<file path="config.mk">
export PLATFORM = ihp-sg13g2
export DESIGN_NAME = mbscore_pipe_ctrl
export DESIGN_NICKNAME = d
export VERILOG_FILES = /design/src/rtl/mbscore_pipe_ctrl.sv
export SDC_FILE = /design/constraint.sdc
export NUM_CORES = 1
export LEC_CHECK = 0
export BUFFER_PORTS_ARGS = -buffer_cell sg13g2_buf_2
export CORE_MARGIN = 35
export CORE_UTILIZATION = 53
export CTS_BUF_LIST = sg13g2_buf_16
export CTS_CLUSTER_DIAMETER = 30
export DETAILED_ROUTE_END_ITERATION = 10
export HOLD_SLACK_MARGIN = 0.06
export PLACE_DENSITY_LB_ADDON = 0.08
export SETUP_SLACK_MARGIN = 0.2
export SLEW_MARGIN = 5
export SYNTH_ARGS = -nofsm -noshare
export SYNTH_HDL_FRONTEND = slang
export SYNTH_SLANG_ARGS = --single-unit
</file>
<file path="constraint.sdc">
create_clock -name clk -period 1.63 [get_ports clk]
set_clock_uncertainty 0.05 [all_clocks]
set_input_delay 0.163 -clock clk [delete_from_list [all_inputs] [get_ports clk]]
set_output_delay 0.163 -clock clk [all_outputs]
set_load 0.05 [all_outputs]
</file>
<file path="src/rtl/mbscore_pipe_ctrl.sv">
// MBScore pipeline sequencing controller: per-stage valid/metadata, RAW/load-use stall, jump flush, writeback.
// Optional operand forwarding is enabled by defining MBSCORE_FORWARD_EN.
module mbscore_pipe_ctrl #(
    parameter int DATA_WIDTH = 32,
    parameter int STAGES     = 5,
    parameter int RA_W       = 5
) (
    input  logic                  clk,
    input  logic                  rst,
    input  logic                  if_valid,
    input  logic [DATA_WIDTH-1:0] if_inst,
    output logic                  if_ready,
    input  logic [RA_W-1:0]       id_rs_addr,
    input  logic [RA_W-1:0]       id_rt_addr,
    input  logic                  id_rs_used,
    input  logic                  id_rt_used,
    input  logic [RA_W-1:0]       id_rd_addr,
    input  logic                  id_reg_we,
    input  logic                  id_is_load,
    input  logic                  jump,
    input  logic                  ext_stall,
    output logic                  pc_we,
    output logic                  IR_we,
    output logic [DATA_WIDTH-1:0] id_inst,
    output logic [STAGES-2:0]     stage_valid,
    output logic                  hazard_stall,
    output logic [2:0]            fwd_a_sel,
    output logic [2:0]            fwd_b_sel,
    output logic                  wb_we,
    output logic [RA_W-1:0]       wb_addr,
    output logic [31:0]           retire_count
);

    localparam int LAST = STAGES - 1;

    logic [LAST:1]         vld_r;
    logic [RA_W-1:0]       rd_r [2:LAST];
    logic [LAST:2]         we_r;
    logic                  ld2_r;
    logic [DATA_WIDTH-1:0] id_inst_r;
    logic [31:0]           retire_r;

    logic [LAST:2]         match_a_s;
    logic [LAST:2]         match_b_s;
    logic [2:0]            sel_a_s;
    logic [2:0]            sel_b_s;
    logic                  raw_s;
    logic                  jmp_s;
    logic                  hz_s;

    // Register 0 never creates a dependency: it is hard-wired and never written.
    function automatic logic match_f(input logic v, input logic we, input logic [RA_W-1:0] rd,
                                     input logic [RA_W-1:0] src, input logic used);
        return v & we & (rd != {RA_W{1'b0}}) & (rd == src) & used;
    endfunction

    // Compare ID sources against every downstream stage destination.
    always_comb begin
        match_a_s = '0;
        match_b_s = '0;
        for (int k = 2; k <= LAST; k++) begin
            match_a_s[k] = match_f(vld_r[k], we_r[k], rd_r[k], id_rs_addr, id_rs_used);
            match_b_s[k] = match_f(vld_r[k], we_r[k], rd_r[k], id_rt_addr, id_rt_used);
        end
    end

`ifdef MBSCORE_FORWARD_EN
    // Youngest matching stage wins; only a load still in stage 2 cannot be forwarded.
    always_comb begin
        sel_a_s = 3'd0;
        sel_b_s = 3'd0;
        for (int k = LAST; k >= 2; k--) begin
            if (match_a_s[k]) begin
                sel_a_s = 3'(k);
            end else begin
                sel_a_s = sel_a_s;
            end
            if (match_b_s[k]) begin
                sel_b_s = 3'(k);
            end else begin
                sel_b_s = sel_b_s;
            end
        end
        raw_s = vld_r[1] & ld2_r & ((sel_a_s == 3'd2) | (sel_b_s == 3'd2));
    end
`else
    logic unused_s;
    assign unused_s = ld2_r;

    // Without forwarding any in-flight producer, including WB, stalls the consumer.
    always_comb begin
        sel_a_s = 3'd0;
        sel_b_s = 3'd0;
        raw_s   = vld_r[1] & ((|match_a_s) | (|match_b_s));
    end
`endif

    assign jmp_s = vld_r[2] & jump & ~ext_stall;
    assign hz_s  = raw_s & ~jmp_s;

    // Fetch-side enables; priority is reset, freeze, jump, hazard, then normal advance.
    always_comb begin
        pc_we    = 1'b0;
        IR_we    = 1'b0;
        if_ready = 1'b0;
        if (rst) begin
            pc_we = 1'b0;
        end else if (ext_stall) begin
            pc_we = 1'b0;
        end else if (jmp_s) begin
            pc_we = 1'b1;
        end else if (hz_s) begin
            pc_we = 1'b0;
        end else begin
            if_ready = 1'b1;
            pc_we    = if_valid;
            IR_we    = if_valid;
        end
    end

    // Hazard, forwarding and writeback indications, all quiet during reset.
    always_comb begin
        hazard_stall = 1'b0;
        fwd_a_sel    = 3'd0;
        fwd_b_sel    = 3'd0;
        wb_we        = 1'b0;
        if (rst) begin
            hazard_stall = 1'b0;
        end else begin
            hazard_stall = hz_s;
            fwd_a_sel    = sel_a_s;
            fwd_b_sel    = sel_b_s;
            wb_we        = vld_r[LAST] & we_r[LAST] & (rd_r[LAST] != {RA_W{1'b0}}) & ~ext_stall;
        end
    end

    // Pipeline state: stages 2..last always advance unless frozen; ID holds on hazard.
    always_ff @(posedge clk) begin
        if (rst) begin
            vld_r     <= '0;
            we_r      <= '0;
            ld2_r     <= 1'b0;
            id_inst_r <= {DATA_WIDTH{1'b0}};
            retire_r  <= 32'd0;
            for (int k = 2; k <= LAST; k++) begin
                rd_r[k] <= {RA_W{1'b0}};
            end
        end else if (ext_stall) begin
            vld_r    <= vld_r;
            we_r     <= we_r;
            ld2_r    <= ld2_r;
            retire_r <= retire_r;
        end else begin
            for (int k = 3; k <= LAST; k++) begin
                vld_r[k] <= vld_r[k-1];
                we_r[k]  <= we_r[k-1];
                rd_r[k]  <= rd_r[k-1];
            end
            rd_r[2] <= id_rd_addr;
            if (jmp_s) begin
                vld_r[1] <= 1'b0;
                vld_r[2] <= 1'b0;
                we_r[2]  <= 1'b0;
                ld2_r    <= 1'b0;
            end else if (hz_s) begin
                vld_r[1] <= vld_r[1];
                vld_r[2] <= 1'b0;
                we_r[2]  <= 1'b0;
                ld2_r    <= 1'b0;
            end else begin
                vld_r[1] <= if_valid;
                vld_r[2] <= vld_r[1];
                we_r[2]  <= id_reg_we;
                ld2_r    <= id_is_load;
            end
            if (IR_we) begin
                id_inst_r <= if_inst;
            end else begin
                id_inst_r <= id_inst_r;
            end
            if (vld_r[LAST]) begin
                retire_r <= retire_r + 32'd1;
            end else begin
                retire_r <= retire_r;
            end
        end
    end

    assign stage_valid  = vld_r;
    assign id_inst      = id_inst_r;
    assign wb_addr      = rd_r[LAST];
    assign retire_count = retire_r;

endmodule
</file>
==> results of run 1 <==
cells in the final DEF (no fill, tap or decap), types with 2 or more instances in the layout:
cell,instances
buf_2,136
tiehi,86
dfrbpq_1,64
nand2_1,61
buf_1,56
xor2_1,44
nor2_1,34
nor2b_1,34
mux2_1,32
buf_16,27
a21oi_1,23
dfrbpq_2,22
inv_1,21
nand4_1,16
xnor2_1,12
and2_1,9
nand3_1,9
nor4_2,8
a21o_1,6
tielo,6
buf_8,6
or2_1,5
nor3_1,4
a221oi_1,4
nor3_2,3
and4_1,3
and3_1,3
buf_4,3
nor4_1,2
a22oi_1,2
nand2_2,2
and4_2,2
o21ai_1,2
power groups by stage:
stage / clock network (mW) / registers [mW] / logic [mW]
floorplan: 0 / 3.05 / 0.191
global placement: 0 / 2.98 / 0.368
detailed placement: 0 / 2.99 / 0.375
CTS: 2.23 / 2.96 / 0.410
global route: 2.31 / 2.97 / 0.472
finish: 2.20 / 2.97 / 0.442
layer usage:
| metal | global-route usage, % | vias to the layer above | wire [µm] |
|---|---|---|---|
| Metal1 | - | 2066 | - |
| Metal2 | 17.0 | 1713 | 10900 |
| Metal3 | 10.7 | 76 | 8530 |
| Metal4 | 0.201 | 2 | 500 |
| Metal5 | 0 | - | 6 |
worst min-delay path: cells and delay by family:
family	cells	cell delay, ns
buffers and inverters	1	0.06
AND/OR/NAND/NOR	1	0.04
AO/OA/AOI/OAI	1	0.05
area by class of cell:
cell class | instances | area share, %
multi-input combinational | 323 | 30.8
timing repair buffer | 211 | 19.5
clock inverter | 13 | 0.604
clock buffer | 17 | 6.58
tie | 92 | 5.70
inverter | 9 | 0.527
sequential | 86 | 36.3
state kept, by name, indices dropped and copies added, names as in the netlist:
register	cells
id_inst	32
we_r	3
rd_r	15
stage_valid	4
retire_count	32
repair_timing:
item | in CTS | in global routing
setup endpoints to repair | 46 | 51
setup buffers | 30 | 15
gates resized for setup | 41 | 21
pin swaps | 17 | 11
hold buffers | 0 | 0
cloned | 0 | 0
hold endpoints to repair | 0 | 0
worst paths after layout:
| kind | from | end | depth (start not counted) |
|---|---|---|---|
| setup / recovery | rd_r[3][3] | if_ready | 9 |
| hold / removal | id_rd_addr[0] | rd_r[2][0] | 3 |
| setup reg to reg | rd_r[3][3] | id_inst[19] | 12 |
| hold reg to reg | we_r[4] | we_r[4] | 2 |
stage by stage:
step           std cells  hold slack [ns]  cell area (µm²)  setup TNS (ns)
3_5_place_dp         676            0.239             9970          -0.132
4_1_cts              736           0.0709            11300          -0.161
2_1_floorplan        544            0.223             8940               0
6_report             751           0.0897            11700           -1.71
5_1_grt              751           0.0655            11700           -4.68
3_3_place_gp         676            0.238             9970               0
cells by family after synthesis:
| logic type | share of synthesized area, % |
|---|---|
| other | 0.179 |
| buffers and inverters | 4.60 |
| xor gates and xnor gates | 10.0 |
| DFF | 51.9 |
| muxes | 7.15 |
| and+or+nand+nor | 21.5 |
| AOI/OAI and AO/OA | 4.71 |
==> flow_metrics.env, run 1 <==
export IMPL_synth_most_common_cell="dfrbpq_1"
export IMPL_crit_path_start_kind="register"
export IMPL_fin_crit_ns=1.77
export IMPL_crit_path_end_kind="primary output"
export IMPL_reg2reg_slack_ns=-0.10
export IMPL_clkSinkCount=86
export IMPL_drv_cap=0
export IMPL_dp_hpwl_um=15400
export IMPL_hp_class="primary input to register"
export IMPL_p_per_area_mw_per_mm2=478
export IMPL_core_area_mm2=0.0149
export IMPL_switchingPower_uw=947
export IMPL_first_iter_violations=216
export IMPL_yosysTopAreaCellShare_pct=51.9
export IMPL_cts_clk_slew_worst_paths_ns=0.02
export IMPL_swShare_pct=16.9
export IMPL_multi_input_area_mm2=0.00361
export IMPL_wl_um=19900
export IMPL_ys_top_cells_by_area="dfrbpq_1 (52%), xor2_1 (7.9%), mux2_1 (7.1%)"
export IMPL_drive_gt1_share_pct=28.1
export IMPL_timing_fmax_mhz=565
export IMPL_slowest_stage="dfrbpq_2"
export IMPL_globalplace_congestion=0.554
export IMPL_clock_power_share_pct=39.2
export IMPL_grt_max_degree=17
export IMPL_rows=32
export IMPL_grt_overflow_total=0
export IMPL_cts_root_buf="buf_16"
export IMPL_cp_max_fo=5
export IMPL_ys_seq_elements=86
export IMPL_register_area_mm2=0.00425
export IMPL_avgSynthCellArea_um2=17.9
export IMPL_yosysUniqueCellTypes=31
export IMPL_grt_pass1_vias=3846
export IMPL_cts_tree="done"
export IMPL_setup_violations=33
export IMPL_slew_headroom_pct=90.1
export IMPL_p_comb_share_pct=7.9
export IMPL_synth_area_mm2=0.00812
export IMPL_post_route_drc_count=0
export IMPL_p_leak_nw=293
export IMPL_tightest_slew_ns=0.249
export IMPL_io_pins=140
export IMPL_via_per_inst=5.14
export IMPL_ant_nets=0
export IMPL_cpLargestDelayFamily="simple AND/OR/NAND/NOR gates"
export IMPL_cp_cell_sequence="nor4_2 > a221oi_1 > a22oi_1 > buf_1 > a21o_1 > buf_2 > nand2_2 > nor4_2 > buf_8"
export IMPL_pwr_share_seq_pct=52.9
export IMPL_wl_per_cell_um=26.5
export IMPL_final_util_pct=78.5
export IMPL_final_hold_viol_count=0
export IMPL_post_place_ws_ns=-0.0224
export IMPL_clock_latency_ns=0.21
export IMPL_area_delta_synth_final_pct=44.2
export IMPL_synth_warnings=1
export IMPL_antennaDiodeCount=0
export IMPL_cts_htree_levels=4
export IMPL_nNetsFinal=796
export IMPL_start_util_pct=54.4
export IMPL_cp_common_cell="nor4_2"
export IMPL_numPortBuffers=132
export IMPL_report_power_total_mw=5.60
export IMPL_peakVddDrop_mv=7.36
export IMPL_final_setup_worst_slack_ns=-0.140
export IMPL_violations="max-fanout violations, negative setup slack"
export IMPL_grt_usage_pct=6.80
export IMPL_die_y_um=194
export IMPL_yosys_top_cells_count="dfrbpq_1 (86), nand2_1 (63), xor2_1 (44)"
export IMPL_cp_arrival_ns=1.56
export IMPL_path_buf_inv=3
export IMPL_die_area_mm2=0.0376
export IMPL_rsz0062_at_grt="true"
export IMPL_grt_pass1_wl_um=28000
export IMPL_yosys_area_top_type="dfrbpq_1"
export IMPL_ys_flop_type="dfrbpq_1"
export IMPL_drt_pass1_iterations=4
export IMPL_required_ns=1.42
export IMPL_critical_path_class="register to primary output"
export IMPL_die_x_um=194
export IMPL_cts_path_max_buffers=2
export IMPL_synthCells=454
export IMPL_taps=0
export IMPL_outcome="finished with violations"
export IMPL_slowest_delay_ns=0.20
export IMPL_fillerInstances=599
export IMPL_synth_seq_area_share_pct=51.9
export IMPL_antenna_found_initial=0
export IMPL_slew_violations=0
export IMPL_drv_fanout=1
export IMPL_post_route_period_util_pct=109
export IMPL_vias=3857
export IMPL_cts_buffers=17
export IMPL_internal_power_mw=4.66
No activity file was read; power rests on OpenSTA's default activity.
==> run 2: changes to the inputs <==
--- a/config.mk
+++ b/config.mk
@@ -14,6 +14,7 @@
 export HOLD_SLACK_MARGIN = 0.06
 export PLACE_DENSITY_LB_ADDON = 0.08
 export SETUP_SLACK_MARGIN = 0.2
+export SKIP_LAST_GASP = 1
 export SLEW_MARGIN = 5
 export SYNTH_ARGS = -nofsm -noshare
 export SYNTH_HDL_FRONTEND = slang
==> run 2 against run 1 <==
The run still ends with max-fanout violations, negative setup slack unresolved; worst setup slack lost 0.0062 ns; core utilization is 0.38 points higher; routed wire length fell by 0.14%; total power is essentially flat; critical endpoint unchanged; largest power group unchanged.
==> flow_metrics.env, run 2 (same netlist as run 1, synthesis figures left out) <==
export IMPL_post_route_drc_count=0
export IMPL_p_per_area_mw_per_mm2=477
export IMPL_cts_buffers=17
export IMPL_timing_fmax_mhz=563
export IMPL_r2r_start="rd_r[3][3]"
export IMPL_drv_fanout=1
export IMPL_rr_endpoint="stage_valid[1]"
export IMPL_final_setup_worst_slack_ns=-0.146
export IMPL_setup_worst_path_start="rd_r[3][3]"
export IMPL_first_iter_violations=181
export IMPL_hp_class="primary input to register"
export IMPL_globalplace_congestion=0.554
export IMPL_setup_violations=33
export IMPL_p_leak_nw=291
export IMPL_taps=0
export IMPL_cp_cell_sequence="nor4_2 > a221oi_1 > a22oi_1 > buf_1 > a21o_1 > buf_2 > nand2_2 > nor4_2 > buf_8"
export IMPL_die_x_um=194
export IMPL_dr_wl_metal3_um=8450
export IMPL_crit_path_start_kind="register"
export IMPL_drt_pass1_iterations=4
export IMPL_crit_path_end_kind="primary output"
export IMPL_slowest_delay_ns=0.20
export IMPL_metal4_length_um=452
export IMPL_die_area_mm2=0.0376
export IMPL_placed_cell_area_mm2=0.00997
export IMPL_outcome="finished with violations"
export IMPL_cts_tree="done"
export IMPL_tightest_slew_ns=0.249
export IMPL_peakVddDrop_mv=19.0
export IMPL_slew_headroom_pct=90.1
export IMPL_rsz0062_at_grt="true"
export IMPL_setup_tns_ns=-1.85
export IMPL_nNetsFinal=796
export IMPL_cp_max_fo=5
export IMPL_vias=3841
export IMPL_area_delta_synth_final_pct=44.9
export IMPL_grt_usage_pct=6.79
export IMPL_start_util_pct=54.4
export IMPL_cts_path_max_buffers=2
export IMPL_required_ns=1.42
export IMPL_clock_latency_ns=0.21
export IMPL_cts_root_buf="buf_16"
export IMPL_violations="max-fanout violations, negative setup slack"
export IMPL_cts_clk_slew_worst_paths_ns=0.02
export IMPL_mostFrequentLayoutCell="buf_2"
export IMPL_slowest_stage="dfrbpq_2"
export IMPL_drive_gt1_share_pct=28.1
export IMPL_clkSinkCount=86
export IMPL_numPortBuffers=132
export IMPL_rows=32
export IMPL_cp_common_cell="nor4_2"
export IMPL_reg2reg_slack_ns=-0.11
export IMPL_r2r_cells=15
export IMPL_die_y_um=194
export IMPL_core_area_mm2=0.0149
export IMPL_ant_nets=0
export IMPL_final_hold_viol_count=0
export IMPL_wl_per_cell_um=26.5
export IMPL_report_power_total_mw=5.61
export IMPL_fillerInstances=592
export IMPL_wl_um=19900
export IMPL_wl_metal2_um=11000
export IMPL_antennaDiodeCount=0
export IMPL_cp_arrival_ns=1.56
export IMPL_grt_pass1_wl_um=28000
export IMPL_grt_overflow_total=0
export IMPL_via_per_inst=5.11
export IMPL_fin_crit_ns=1.78
export IMPL_worstSetupEndpoint="if_ready"
export IMPL_drv_cap=0
export IMPL_io_pins=140
export IMPL_slew_violations=0
export IMPL_cts_htree_levels=4
export IMPL_grt_pass1_vias=3849
export IMPL_grt_max_degree=17
export IMPL_antenna_found_initial=0
export IMPL_post_route_period_util_pct=109
export IMPL_final_cell_mix="buf_2 (136), tiehi (86), dfrbpq_1 (64), nand2_1 (61), buf_1 (56)"
export IMPL_critical_path_class="register to primary output"
export IMPL_dp_hpwl_um=15400
export IMPL_fin_area_mm2=0.0118
==> run 2: cell count changes in the layout (fill, tap and decap cells not counted) <==
cell | before | now
buf_4 | 3 | 4
buf_8 | 6 | 2
buf_16 | 27 | 30
==> run 2: how the worst min path moves through the flow <==
stage / endpoint / slack, ns / from / cells after the start
floorplan: we_r[4] / 0.22 / we_r[4] / 2
global placement: we_r[4] / 0.24 / we_r[4] / 2
detailed placement: we_r[4] / 0.24 / we_r[4] / 2
CTS: rd_r[2][1] / 0.07 / id_rd_addr[1] / 3
global route: id_inst[3] / 0.06 / if_inst[3] / 2
finish: rd_r[2][1] / 0.09 / id_rd_addr[1] / 3
==> run 2: layer usage <==
| layer | part of all wire [%] | track usage [%] |
|---|---|---|
| Metal5 | 0.035 | 0 |
| Metal4 | 2.3 | 0.201 |
| Metal2 | 55 | 16.9 |
| Metal3 | 42 | 10.7 |
==> run 2: timing repair <==
action | in CTS | in global routing
hold buffers | 0 | 0
resized for setup | 37 | 29
pin swaps | 17 | 9
endpoints found under the setup margin | 46 | 51
setup buffers | 30 | 15
==> run 2: metrics by stage <==
| step | std cells | hold WS [ns] | setup slack, ns | utilization [%] |
|---|---|---|---|---|
| after detailed placement | 676 | 0.239 | -0.0224 | 66.8 |
| final | 751 | 0.0864 | -0.146 | 78.9 |
| after CTS | 736 | 0.0709 | -0.0563 | 75.7 |
| after global placement | 676 | 0.238 | 0.0619 | 66.8 |
| after floorplan | 544 | 0.223 | 0.103 | - |
| after global routing | 751 | 0.0633 | -0.242 | 78.9 |
==> run 2: power by group <==
| part | switching (mW) | internal [mW] | total [mW] |
|---|---|---|---|
| Sequential | 0.0277 | 2.94 | 2.97 |
| Clock | 0.669 | 1.53 | 2.20 |
| Combinational | 0.249 | 0.198 | 0.447 |
| Total | 0.946 | 4.66 | 5.61 |
==> run 2: cell type report <==
| class | count | area (µm²) | share of cell area [%] |
|---|---|---|---|
| clock buffers | 17 | 771 | 6.55 |
| clock inverters | 13 | 70.8 | 0.601 |
| inverters | 9 | 61.7 | 0.524 |
| multi-input cells | 323 | 3610 | 30.7 |
| flip-flops and latches | 86 | 4250 | 36.1 |
| tie cells | 92 | 668 | 5.67 |
| repair buffers | 211 | 2340 | 19.8 |
==> run 2: critical path, delay by kind of cell (launching register included) <==
kind                   cells  cell delay (ns)
AO/OA/AOI/OAI              3             0.39
buffers and inverters      3             0.34
flip-flops                 1             0.20
AND/OR/NAND/NOR            3             0.42
